--- src/rtl/key_led_pkg.sv ---
// Shared definitions for the two-key LED counter.
//   key_fsm_e         : debounce FSM states
//   DefaultClkFreqHz  : board clock (50 MHz core board)
//   DefaultDebounceMs : key stability window in milliseconds
//   debounce_cycles() : stability window expressed in clock cycles
package key_led_pkg;

  typedef enum logic [1:0] {
    StIdle,       // key released
    StPressFilt,  // key seen low, waiting for it to stay low
    StDown,       // press accepted, key held
    StRelFilt     // key seen high, waiting for it to stay high
  } key_fsm_e;

  localparam int unsigned DefaultClkFreqHz  = 50_000_000;
  localparam int unsigned DefaultDebounceMs = 20;

  function automatic int unsigned debounce_cycles(input int unsigned clk_freq_hz,
                                                  input int unsigned debounce_ms);
    return clk_freq_hz / 1000 * debounce_ms;
  endfunction

endpackage

--- src/rtl/key_filter.sv ---
// Synchroniser plus debounce filter for one active-low mechanical key.
//   Clk       in  system clock, rising edge
//   Rst_n     in  asynchronous active-low reset
//   key_in    in  raw key level, active-low, asynchronous to Clk
//   key_flag  out single-cycle pulse when a press is accepted
//   key_state out 1 while released or filtering a press, 0 while held or filtering a release
module key_filter
  import key_led_pkg::*;
#(
  parameter int unsigned CLK_FREQ_HZ = DefaultClkFreqHz,
  parameter int unsigned DEBOUNCE_MS = DefaultDebounceMs
) (
  input  logic Clk,
  input  logic Rst_n,
  input  logic key_in,
  output logic key_flag,
  output logic key_state
);

  localparam int unsigned DebounceCycles = debounce_cycles(CLK_FREQ_HZ, DEBOUNCE_MS);
  localparam int unsigned TimerW = (DebounceCycles > 1) ? $clog2(DebounceCycles) : 1;
  localparam logic [TimerW-1:0] TimerMax = TimerW'(DebounceCycles - 1);

  logic [1:0]        sync_q;
  logic              key_sync;
  key_fsm_e          state_q, state_d;
  logic [TimerW-1:0] timer_q, timer_d;
  logic              flag_q, flag_d;

  // Synchroniser resets to the idle (released) level so reset never looks like a press.
  always_ff @(posedge Clk or negedge Rst_n) begin
    if (!Rst_n) begin
      sync_q <= 2'b11;
    end else begin
      sync_q <= {sync_q[0], key_in};
    end
  end

  assign key_sync = sync_q[1];

  always_comb begin
    state_d = state_q;
    timer_d = timer_q;
    flag_d  = 1'b0;
    unique case (state_q)
      StIdle: begin
        if (!key_sync) begin
          state_d = StPressFilt;
          timer_d = '0;
        end
      end
      StPressFilt: begin
        if (key_sync) begin
          state_d = StIdle;
        end else if (timer_q == TimerMax) begin
          state_d = StDown;
          flag_d  = 1'b1;
        end else begin
          timer_d = timer_q + 1'b1;
        end
      end
      StDown: begin
        if (key_sync) begin
          state_d = StRelFilt;
          timer_d = '0;
        end
      end
      StRelFilt: begin
        if (!key_sync) begin
          state_d = StDown;
        end else if (timer_q == TimerMax) begin
          state_d = StIdle;
        end else begin
          timer_d = timer_q + 1'b1;
        end
      end
      default: state_d = StIdle;
    endcase
  end

  always_ff @(posedge Clk or negedge Rst_n) begin
    if (!Rst_n) begin
      state_q <= StIdle;
      timer_q <= '0;
      flag_q  <= 1'b0;
    end else begin
      state_q <= state_d;
      timer_q <= timer_d;
      flag_q  <= flag_d;
    end
  end

  assign key_flag  = flag_q;
  assign key_state = (state_q == StIdle) || (state_q == StPressFilt);

endmodule

--- src/rtl/key_led_counter.sv ---
// Board top level: two debounced keys step a 2-bit up/down counter shown on two LEDs.
//   Clk      in  system clock, rising edge
//   Rst_n    in  asynchronous active-low reset
//   key_in0  in  raw key 0 (increment), active-low
//   key_in1  in  raw key 1 (decrement), active-low
//   led      out counter value, active-high
module key_led_counter
  import key_led_pkg::*;
#(
  parameter int unsigned CLK_FREQ_HZ = DefaultClkFreqHz,
  parameter int unsigned DEBOUNCE_MS = DefaultDebounceMs
) (
  input  logic       Clk,
  input  logic       Rst_n,
  input  logic       key_in0,
  input  logic       key_in1,
  output logic [1:0] led
);

  logic       flag0, flag1;
  logic       key_state0, key_state1;
  logic [1:0] count_q, count_d;
  logic       unused_key_state;

  key_filter #(
    .CLK_FREQ_HZ(CLK_FREQ_HZ),
    .DEBOUNCE_MS(DEBOUNCE_MS)
  ) u_key_filter0 (
    .Clk      (Clk),
    .Rst_n    (Rst_n),
    .key_in   (key_in0),
    .key_flag (flag0),
    .key_state(key_state0)
  );

  key_filter #(
    .CLK_FREQ_HZ(CLK_FREQ_HZ),
    .DEBOUNCE_MS(DEBOUNCE_MS)
  ) u_key_filter1 (
    .Clk      (Clk),
    .Rst_n    (Rst_n),
    .key_in   (key_in1),
    .key_flag (flag1),
    .key_state(key_state1)
  );

  // Held-key level is not needed by the counter.
  assign unused_key_state = key_state0 ^ key_state1;

  // Simultaneous up and down presses cancel.
  always_comb begin
    count_d = count_q;
    case ({flag1, flag0})
      2'b01:   count_d = count_q + 2'd1;
      2'b10:   count_d = count_q - 2'd1;
      default: count_d = count_q;
    endcase
  end

  always_ff @(posedge Clk or negedge Rst_n) begin
    if (!Rst_n) begin
      count_q <= 2'b00;
    end else begin
      count_q <= count_d;
    end
  end

  assign led = count_q;

endmodule

--- config.mk ---
export PLATFORM = ihp-sg13g2
export DESIGN_NAME = key_led_counter
export DESIGN_NICKNAME = d
export VERILOG_FILES = /design/src/rtl/key_led_pkg.sv /design/src/rtl/key_filter.sv /design/src/rtl/key_led_counter.sv
export SDC_FILE = /design/constraint.sdc
export NUM_CORES = 1
export LEC_CHECK = 0
export BUFFER_PORTS_ARGS = -buffer_cell sg13g2_buf_2
export CAP_MARGIN = 25
export CORE_ASPECT_RATIO = 2
export CORE_MARGIN = 20
export CORE_UTILIZATION = 60
export CTS_CLUSTER_SIZE = 5
export DETAILED_ROUTE_END_ITERATION = 8
export PLACE_DENSITY = 0.86
export SLEW_MARGIN = 40
export SYNTH_ARGS = -nofsm -noshare
export SYNTH_HDL_FRONTEND = slang
export SYNTH_SLANG_ARGS = --single-unit
--- constraint.sdc ---
create_clock -name Clk -period 2.4 [get_ports Clk]
set_input_delay 0.36 -clock Clk [delete_from_list [all_inputs] [get_ports Clk]]
set_output_delay 0.36 -clock Clk [all_outputs]
set_load 0.01 [all_outputs]
==> results of run 1 <==
## routing by layer
| metal | vias to the layer above | routed length [microns] | global-route usage |
|---|---|---|---|
| Metal2 | 1022 | 4726 | 0.2143 |
| Metal5 | - | 4 | 0 |
| Metal1 | 1181 | - | - |
| Metal3 | 131 | 2621 | 0.07827 |
| Metal4 | 2 | 1200 | 0.02102 |
## worst paths after layout
check / endpoint / slack [ns]
hold reg to reg: u_key_filter1.sync_q[1] / 0.20
setup reg to reg: u_key_filter0.timer_q[1] / 0.75
setup / recovery: u_key_filter0.timer_q[1] / 0.75
hold / removal: u_key_filter1.sync_q[1] / 0.20
min in group asynchronous: u_key_filter0.sync_q[1] / 0.34
max in group asynchronous: u_key_filter1.sync_q[0] / 1.50
## power by group through the flow
stage	Sequential, mW	Clock, mW	Combinational (mW)
2_1_floorplan	1.21	0	0.0303
3_5_place_dp	1.21	0	0.0563
3_3_place_gp	1.21	0	0.0545
4_1_cts	1.20	0.340	0.0566
5_1_grt	1.20	0.371	0.0624
6_report	1.20	0.329	0.0566
## final cells by class
type	count	area (sq um)
timing repair buffer	27	205.0
clock inverter	4	21.77
clock buffer	9	130.6
fill	403	2747
inverter	14	76.20
multi-input combinational	228	2295
sequential	52	2547
## flip-flops by register name, indices dropped and copies added, names as in the netlist
name,flops
u_key_filter0.state_q,2
led,2
u_key_filter0.key_flag,1
u_key_filter1.key_flag,1
u_key_filter0.timer_q,20
u_key_filter0.sync_q,2
u_key_filter1.state_q,2
u_key_filter1.timer_q,20
u_key_filter1.sync_q,2
## cell families (layout without fill, tap and decap cells)
group,Yosys count,after routing,synth area share
simple gates,151,151,0.2829
buf+inv,24,54,0.03820
mux,4,4,0.01441
compound gates,54,54,0.1038
xor+xnor,19,19,0.05478
flops,52,52,0.5060
## synth_stat cells (8+ instances only)
cell | number | share of area
nand2_1 | 25 | 0.036
o21ai_1 | 28 | 0.050
and2_1 | 9 | 0.016
nand4_1 | 11 | 0.024
nor2_1 | 21 | 0.030
xnor2_1 | 8 | 0.023
a21oi_1 | 17 | 0.031
inv_1 | 14 | 0.015
xor2_1 | 11 | 0.032
dfrbpq_1 | 52 | 0.51
nor4_1 | 9 | 0.019
nand3_1 | 30 | 0.054
## through the flow
stage	std cells	cell area [sq um]	hold WS [ns]	power, mW	setup WS (ns)
2_1_floorplan	304	5035	0.1836	1.241	1.225
3_3_place_gp	321	5124	0.1844	1.268	0.8732
3_5_place_dp	321	5124	0.1881	1.271	0.7921
4_1_cts	334	5276	0.2005	1.594	0.7775
5_1_grt	334	5276	0.2015	1.631	0.5945
6_report	334	5276	0.1989	1.583	0.7505
==> flow_summary.json, run 1 <==
{
  "status": "finished, final reports clean",
  "critical_path_class": "reg -> reg",
  "hp-start": "u_key_filter1.sync_q[0]",
  "p_clk_frac": 0.208,
  "wl_per_cell_microns": 25.61,
  "cp_num_cells": 6,
  "critical-path-top-delay-family": "simple AND/OR/NAND/NOR gates",
  "final_nets": 336,
  "fin_crit_sh": 0.6873,
  "clk_path_buf_depth": 2,
  "postSynthAreaPerCell_sq_um": 16.56,
  "synth_cells": 304,
  "diodes": 0,
  "vias": 2336,
  "place_congestion": 0.5025,
  "htree_levels": 3,
  "fin_util": 0.6576,
  "arrival_ns": 1.76,
  "core_area_sq_mm": 0.008023,
  "critPathMaxStageDelay_ns": 0.39,
  "cts-root-buf": "buf_4",
  "io_pins": 6,
  "seq_area_frac_synth": 0.5060,
  "drv_cap": 0,
  "fin_skew_ns": 0.009563,
  "p_sw_frac": 0.1485,
  "ant_nets": 0,
  "cp-start-kind": "flop",
  "drt_pass1_iterations": 4,
  "dieWidth_microns": 104.8,
  "std_cell_rows": 33,
  "hold_buffers": 0,
  "p_seq_frac": 0.757,
  "holdPathStages": 0,
  "cts_resized": 0,
  "syn_area_sq_mm": 0.005035,
  "final_common_cell": "dfrbpq_1",
  "slew_violations": 0,
  "intPower_mw": 1.348,
  "power_density_mw_per_mm2": 300.1,
  "worstPathRequired_ns": 2.51,
  "ys_ff_latch": 52,
  "fp.dieH_microns": 169.6,
  "routed_wl_mm": 8.553,
  "die-area_sq_mm": 0.01776,
  "max_freq_mhz": 606.3,
  "grt_overflow": 0,
  "p_comb_frac": 0.036,
  "grt_usage": 0.07309,
  "cts_buffers": 9,
  "final_cell_mix": "dfrbpq_1, nand3_1, o21ai_1, nand2_1, buf_1",
  "startpoint": "u_key_filter0.timer_q[0]",
  "start_util": 0.6275,
  "antenna_found_initial": 0,
  "cts_tree": "done",
  "grt_max_degree": 9,
  "regToRegStartpoint": "u_key_filter0.timer_q[0]",
  "yosysWarningCount": 1,
  "drt_iter0_drc": 206,
  "io_buffer_count": 5,
  "crit_fanout": 7,
  "p_leak_nw": 192.0,
  "rsz0062_at_grt": "false",
  "drc_errors": 0,
  "drv_fanout": 0,
  "drive_above_1_share": 0.05090,
  "postCtsSetupBuffers": 0,
  "dp_hpwl_mm": 6.603,
  "synthDistinctLibCells": 32,
  "setup_viol": 0,
  "cts.sinks": 52,
  "viasPerCell": 6.994,
  "ys.flop_type": "dfrbpq_1",
  "worstMarginPinSlew_ns": 0.4220,
  "power.switching_uw": 235.1,
  "clk_pin_slew_worst_paths_ns": 0.04,
  "syn_nets": 308,
  "syn2layout_area_growth_pct": 4.793,
  "grt_pass1_wl_mm": 13.92,
  "critPathMostFrequentCell": "nand4_1",
  "r2r_cells": 6,
  "grt_pass1_vias": 2333,
  "end_kind": "flop",
  "slew-limit-headroom": 0.8317,
  "critPathBufInv": 1,
  "clock_latency_ns": 0.24,
  "hp-class": "reg -> reg",
  "tap_cells": 0,
  "crit_path_cell_trace": "nand4_1, nor3_2, nand4_1, buf_1, nand2_1, o21ai_1",
  "period_needed_ns": 1.649,
  "finalSetupTns_ns": 0,
  "peakVddDrop_mv": 3.866,
  "hold_violations": 0,
  "cp_slowest_cell": "nand4_1"
}
Note: power is estimated with default switching activity, not from simulation.
==> run 2, diff against run 1 <==
- CORE_UTILIZATION: 60 -> 55
- PLACE_DENSITY: 0.86 -> 0.83
- clock period: 2.4 -> 1.5 ns (I/O delays scaled with it)
==> run 2 against run 1 <==
- clock power grew 59%
- combinational power grew 69%
- hold slack lost 0.10 ns
- count of clock-buffer cells in the layout is the same
- final cell count grew 2.1%
- sequential power grew 59%
- largest power group unchanged
==> flow_summary.json, run 2 (synthesized netlist as in run 1, its figures left out) <==
{
  "end_kind": "flop",
  "p_leak_nw": 240.6,
  "hold_buffers": 0,
  "cp_slowest_cell": "and4_1",
  "grt.metal2_usage": 0.2008,
  "worstPathRequired_ns": 1.62,
  "p_clk_frac": 0.206,
  "hp-class": "in -> reg",
  "grt_overflow": 0,
  "grt_pass1_wl_mm": 13.64,
  "cts_buffers": 9,
  "period_needed_ns": 1.353,
  "drive_above_1_share": 0.05865,
  "drt_iter0_drc": 222,
  "finalSetupTns_ns": 0,
  "die-area_sq_mm": 0.01887,
  "slew-limit-headroom": 0.8867,
  "p_comb_frac": 0.038,
  "io_buffer_count": 5,
  "fin_cells": 341,
  "dp_hpwl_mm": 6.520,
  "routed_wl_mm": 8.451,
  "regToRegSetupSlack_ns": 0.15,
  "crit_path_cell_trace": "nand4_1, nor3_2, and4_1, buf_2, nor2_1, a21o_1",
  "wl_per_cell_microns": 24.78,
  "start_util": 0.5663,
  "fin_crit_sh": 0.9018,
  "critical_path_class": "reg -> reg",
  "fp.dieH_microns": 175.3,
  "setup_viol": 0,
  "drv_fanout": 0,
  "power.switching_uw": 372.6,
  "grt_pass1_vias": 2164,
  "peakVddDrop_mv": 3.428,
  "dieWidth_microns": 107.7,
  "antenna_found_initial": 0,
  "cts-root-buf": "buf_4",
  "postCtsSetupBuffers": 0,
  "dp_cells": 328,
  "critPathBufInv": 1,
  "place_congestion": 0.4549,
  "io_pins": 6,
  "clk_path_buf_depth": 2,
  "slew_violations": 0,
  "fin_skew_ns": 0.007995,
  "core_area_sq_mm": 0.008891,
  "max_freq_mhz": 739.3,
  "dr_wl_metal4_microns": 749,
  "grtUsagemetal4": 0.004484,
  "syn2layout_area_growth_pct": 6.018,
  "critPathMaxStageDelay_ns": 0.26,
  "worstMarginPinSlew_ns": 0.2841,
  "wl_metal3_mm": 2.740,
  "diodes": 0,
  "wl_metal2_mm": 4.961,
  "final_cell_mix": "dfrbpq_1, nand3_1, o21ai_1, buf_1, nand2_1",
  "tap_cells": 0,
  "grt_max_degree": 9,
  "arrival_ns": 1.48,
  "n_fill_cell": 476,
  "register_area_sq_mm": 0.002547,
  "holdPathStages": 2,
  "hp-start": "key_in1",
  "hold_violations": 0,
  "htree_levels": 3,
  "cts.sinks": 52,
  "vias": 2441,
  "status": "finished, final reports clean",
  "intPower_mw": 2.159,
  "multi_input_area_sq_mm": 0.002295,
  "viasPerCell": 7.158,
  "final_nets": 343,
  "r2r_cells": 6,
  "regToRegStartpoint": "u_key_filter0.timer_q[0]",
  "cts_tree": "done",
  "cts_resized": 0,
  "critical-path-top-delay-family": "simple AND/OR/NAND/NOR gates",
  "clock_latency_ns": 0.23,
  "cp-start-kind": "flop",
  "min_to": "u_key_filter1.sync_q[0]",
  "grt_usage": 0.06693,
  "r2r_end": "u_key_filter0.timer_q[3]",
  "busiest_layer": "Metal2",
  "clk_pin_slew_worst_paths_ns": 0.05,
  "drt_pass1_iterations": 4,
  "p_sw_frac": 0.1472,
  "p_seq_frac": 0.756,
  "rsz0062_at_grt": "false",
  "drc_errors": 0,
  "ant_nets": 0,
  "reg_top3": "u_key_filter0.timer_q x20, u_key_filter1.timer_q x20",
  "drv_cap": 0,
  "std_cell_rows": 35,
  "power_density_mw_per_mm2": 474.3,
  "grtUsagemetal3": 0.07535,
  "final_common_cell": "dfrbpq_1",
  "crit_fanout": 7
}
==> run 2: final cells by class <==
cell class / count / share of cell area
Sequential cell: 52 / 0.4772
Multi-Input combinational cell: 228 / 0.4300
Timing Repair Buffer: 34 / 0.04997
Clock buffer: 9 / 0.02447
Inverter: 14 / 0.01428
Clock inverter: 4 / 0.004079
==> run 2: worst max-delay path by stage <==
stage,from,end,slack (ns),cells past startpoint
finish,u_key_filter0.timer_q[0],u_key_filter0.timer_q[3],0.15,6
global route,u_key_filter0.timer_q[0],u_key_filter0.timer_q[3],0.07,6
CTS,u_key_filter0.timer_q[0],u_key_filter0.timer_q[3],0.18,6
detailed placement,u_key_filter0.timer_q[0],u_key_filter0.timer_q[3],0.19,6
global placement,u_key_filter1.timer_q[0],u_key_filter1.timer_q[10],0.21,6
floorplan,u_key_filter1.state_q[1],u_key_filter1.timer_q[18],0.32,6
==> run 2: power by group through the flow <==
stage / Clock (mW) / Sequential, mW / Combinational [mW]
2_1_floorplan: 0 / 1.94 / 0.0485
3_3_place_gp: 0 / 1.94 / 0.0924
3_5_place_dp: 0 / 1.94 / 0.0950
4_1_cts: 0.533 / 1.91 / 0.0961
5_1_grt: 0.580 / 1.91 / 0.107
6_report: 0.522 / 1.91 / 0.0959
==> run 2: stage by stage <==
stage | setup slack (ns) | hold WS (ns) | power, mW | util | instance area (sq um)
after detailed placement | 0.1908 | 0.1842 | 2.035 | 0.5833 | 5186
after global placement | 0.2068 | 0.1848 | 2.032 | 0.5833 | 5186
final | 0.1473 | 0.09892 | 2.532 | 0.6004 | 5338
after global routing | 0.06864 | 0.07151 | 2.600 | 0.6004 | 5338
after floorplan | 0.3248 | 0.1836 | 1.986 | - | 5035
after CTS | 0.1768 | 0.08713 | 2.542 | 0.6004 | 5338
==> run 2: metal layers <==
layer,up-vias,share of wire
Metal2,1113,0.59
Metal5,-,0
Metal3,125,0.32
Metal4,0,0.089
Metal1,1203,-
==> run 3, diff against run 2 <==
- CORE_MARGIN: 20 -> 25
- RECOVER_POWER: not set -> 50
==> run 3 against run 2 <==
- via count decreased by 2.4%
- die area increased by 16%
- combinational power decreased by 2%
- clock power decreased by 1%
- final area decreased by 0.10%
- final cell count increased by 0.29%
- first-iteration DRC count increased by 15%
- register-to-register slack about the same
- clock skew decreased by 0.0035 ns
- largest cell class unchanged
==> flow_summary.json, run 3 (synthesized netlist as in run 1, its figures left out) <==
{
  "dp_hpwl_mm": 6.619,
  "hold_buffers": 0,
  "antenna_found_initial": 0,
  "cp_slowest_cell": "dfrbpq_1",
  "cts-root-buf": "buf_4",
  "worstPathRequired_ns": 1.62,
  "drv_fanout": 0,
  "cts_resized": 0,
  "finalSetupTns_ns": 0,
  "cts_tree": "done",
  "p_leak_nw": 240.7,
  "die-area_sq_mm": 0.02180,
  "clk_path_buf_depth": 2,
  "regToRegStartpoint": "u_key_filter0.timer_q[0]",
  "final_common_cell": "dfrbpq_1",
  "postCtsSetupBuffers": 0,
  "tap_cells": 0,
  "final_nets": 344,
  "r2r_cells": 6,
  "period_needed_ns": 1.349,
  "clock_latency_ns": 0.23,
  "cts_buffers": 9,
  "rsz0062_at_grt": "false",
  "drive_above_1_share": 0.04678,
  "diodes": 0,
  "peakVddDrop_mv": 3.008,
  "htree_levels": 3,
  "start_util": 0.5663,
  "crit_fanout": 8,
  "fp.dieH_microns": 185.3,
  "min_to": "u_key_filter0.sync_q[0]",
  "drc_errors": 0,
  "critPathMaxStageDelay_ns": 0.24,
  "drt_pass1_iterations": 5,
  "critical-path-top-delay-family": "simple AND/OR/NAND/NOR gates",
  "critPathBufInv": 1,
  "arrival_ns": 1.47,
  "std_cell_rows": 35,
  "grt_pass1_wl_mm": 13.77,
  "crit_path_cell_trace": "nand4_1, nor3_2, and4_1, buf_1, nor2_1, a21o_1",
  "drv_cap": 0,
  "slew-limit-headroom": 0.8893,
  "place_congestion": 0.4601,
  "max_freq_mhz": 741.3,
  "holdPathStages": 2,
  "setup_viol": 0,
  "final_cell_mix": "dfrbpq_1, buf_1, nand3_1, o21ai_1, nand2_1",
  "fin_skew_ns": 0.004472,
  "io_pins": 6,
  "post_dp_cell_area_sq_mm": 0.005191,
  "stdcell_area_sq_mm": 0.005333,
  "n_fill_cell": 479,
  "regToRegSetupSlack_ns": 0.15,
  "clk_pin_slew_worst_paths_ns": 0.05,
  "routed_wl_mm": 8.322,
  "ant_nets": 0,
  "hp-class": "in -> reg",
  "whs_ns": 0.09301,
  "critical_path_class": "reg -> reg",
  "drt_iter0_drc": 255,
  "fin_util": 0.5998,
  "fin_crit_sh": 0.8994,
  "grt_max_degree": 9,
  "power_density_mw_per_mm2": 473.4,
  "core_area_sq_mm": 0.008891,
  "vias": 2382,
  "cp-start-kind": "flop",
  "grt_pass1_vias": 2176,
  "grt_usage": 0.05670,
  "slew_violations": 0,
  "grt_overflow": 0,
  "wl_per_cell_microns": 24.33,
  "viasPerCell": 6.965,
  "hp-start": "key_in0",
  "worstMarginPinSlew_ns": 0.2777,
  "end_kind": "flop",
  "startpoint": "u_key_filter0.timer_q[0]",
  "r2r_end": "u_key_filter0.timer_q[3]",
  "status": "finished, final reports clean",
  "syn2layout_area_growth_pct": 5.910,
  "hold_violations": 0,
  "dieWidth_microns": 117.7,
  "reg_top3": "u_key_filter0.timer_q x20, u_key_filter1.timer_q x20",
  "io_buffer_count": 5,
  "cts.sinks": 52
}
-- run 3: changes by cell type in the layout (fill, tap and decap cells not counted), sizes merged --
| cell | delta |
|---|---|
| buf | +1 |
-- run 3: how the worst max path moves through the flow --
stage                                 to  cells after the start  slack [ns]
6_report        u_key_filter0.timer_q[3]                      6        0.15
5_1_grt         u_key_filter0.timer_q[3]                      6        0.06
4_1_cts        u_key_filter1.timer_q[10]                      6        0.17
3_5_place_dp   u_key_filter0.timer_q[11]                      6        0.18
3_3_place_gp   u_key_filter1.timer_q[10]                      6        0.22
2_1_floorplan  u_key_filter1.timer_q[18]                      6        0.32
-- run 3: area by class of cell --
| cell class | instances | area, sq um | share of cell area |
|---|---|---|---|
| Timing Repair Buffer | 35 | 261.3 | 0.04900 |
| Multi-Input combinational cell | 228 | 2295 | 0.4304 |
| Inverter | 14 | 76.20 | 0.01429 |
| Sequential cell | 52 | 2547 | 0.4777 |
| Clock buffer | 9 | 130.6 | 0.02450 |
| Clock inverter | 4 | 21.77 | 0.004083 |
-- run 3: through the flow --
| stage | power [mW] | std cells | worst slack (ns) |
|---|---|---|---|
| 6_report | 2.524 | 342 | 0.1509 |
| 5_1_grt | 2.597 | 342 | 0.05890 |
| 4_1_cts | 2.540 | 342 | 0.1748 |
| 3_5_place_dp | 2.036 | 329 | 0.1769 |
| 3_3_place_gp | 2.032 | 329 | 0.2173 |
| 2_1_floorplan | 1.986 | 304 | 0.3248 |
-- run 3: report_power, final --
group | internal, mW | switching, mW
combinational | 0.0327 | 0.0614
sequential | 1.90 | 0.0182
clock | 0.229 | 0.286
total | 2.16 | 0.366
-- run 3: routing by layer --
layer / wire length [microns] / track usage / vias up
Metal1: - / - / 1204
Metal2: 4912 / 0.1754 / 1025
Metal3: 2572 / 0.06231 / 151
Metal4: 837 / 0.004812 / 2
Metal5: 0 / 0 / -
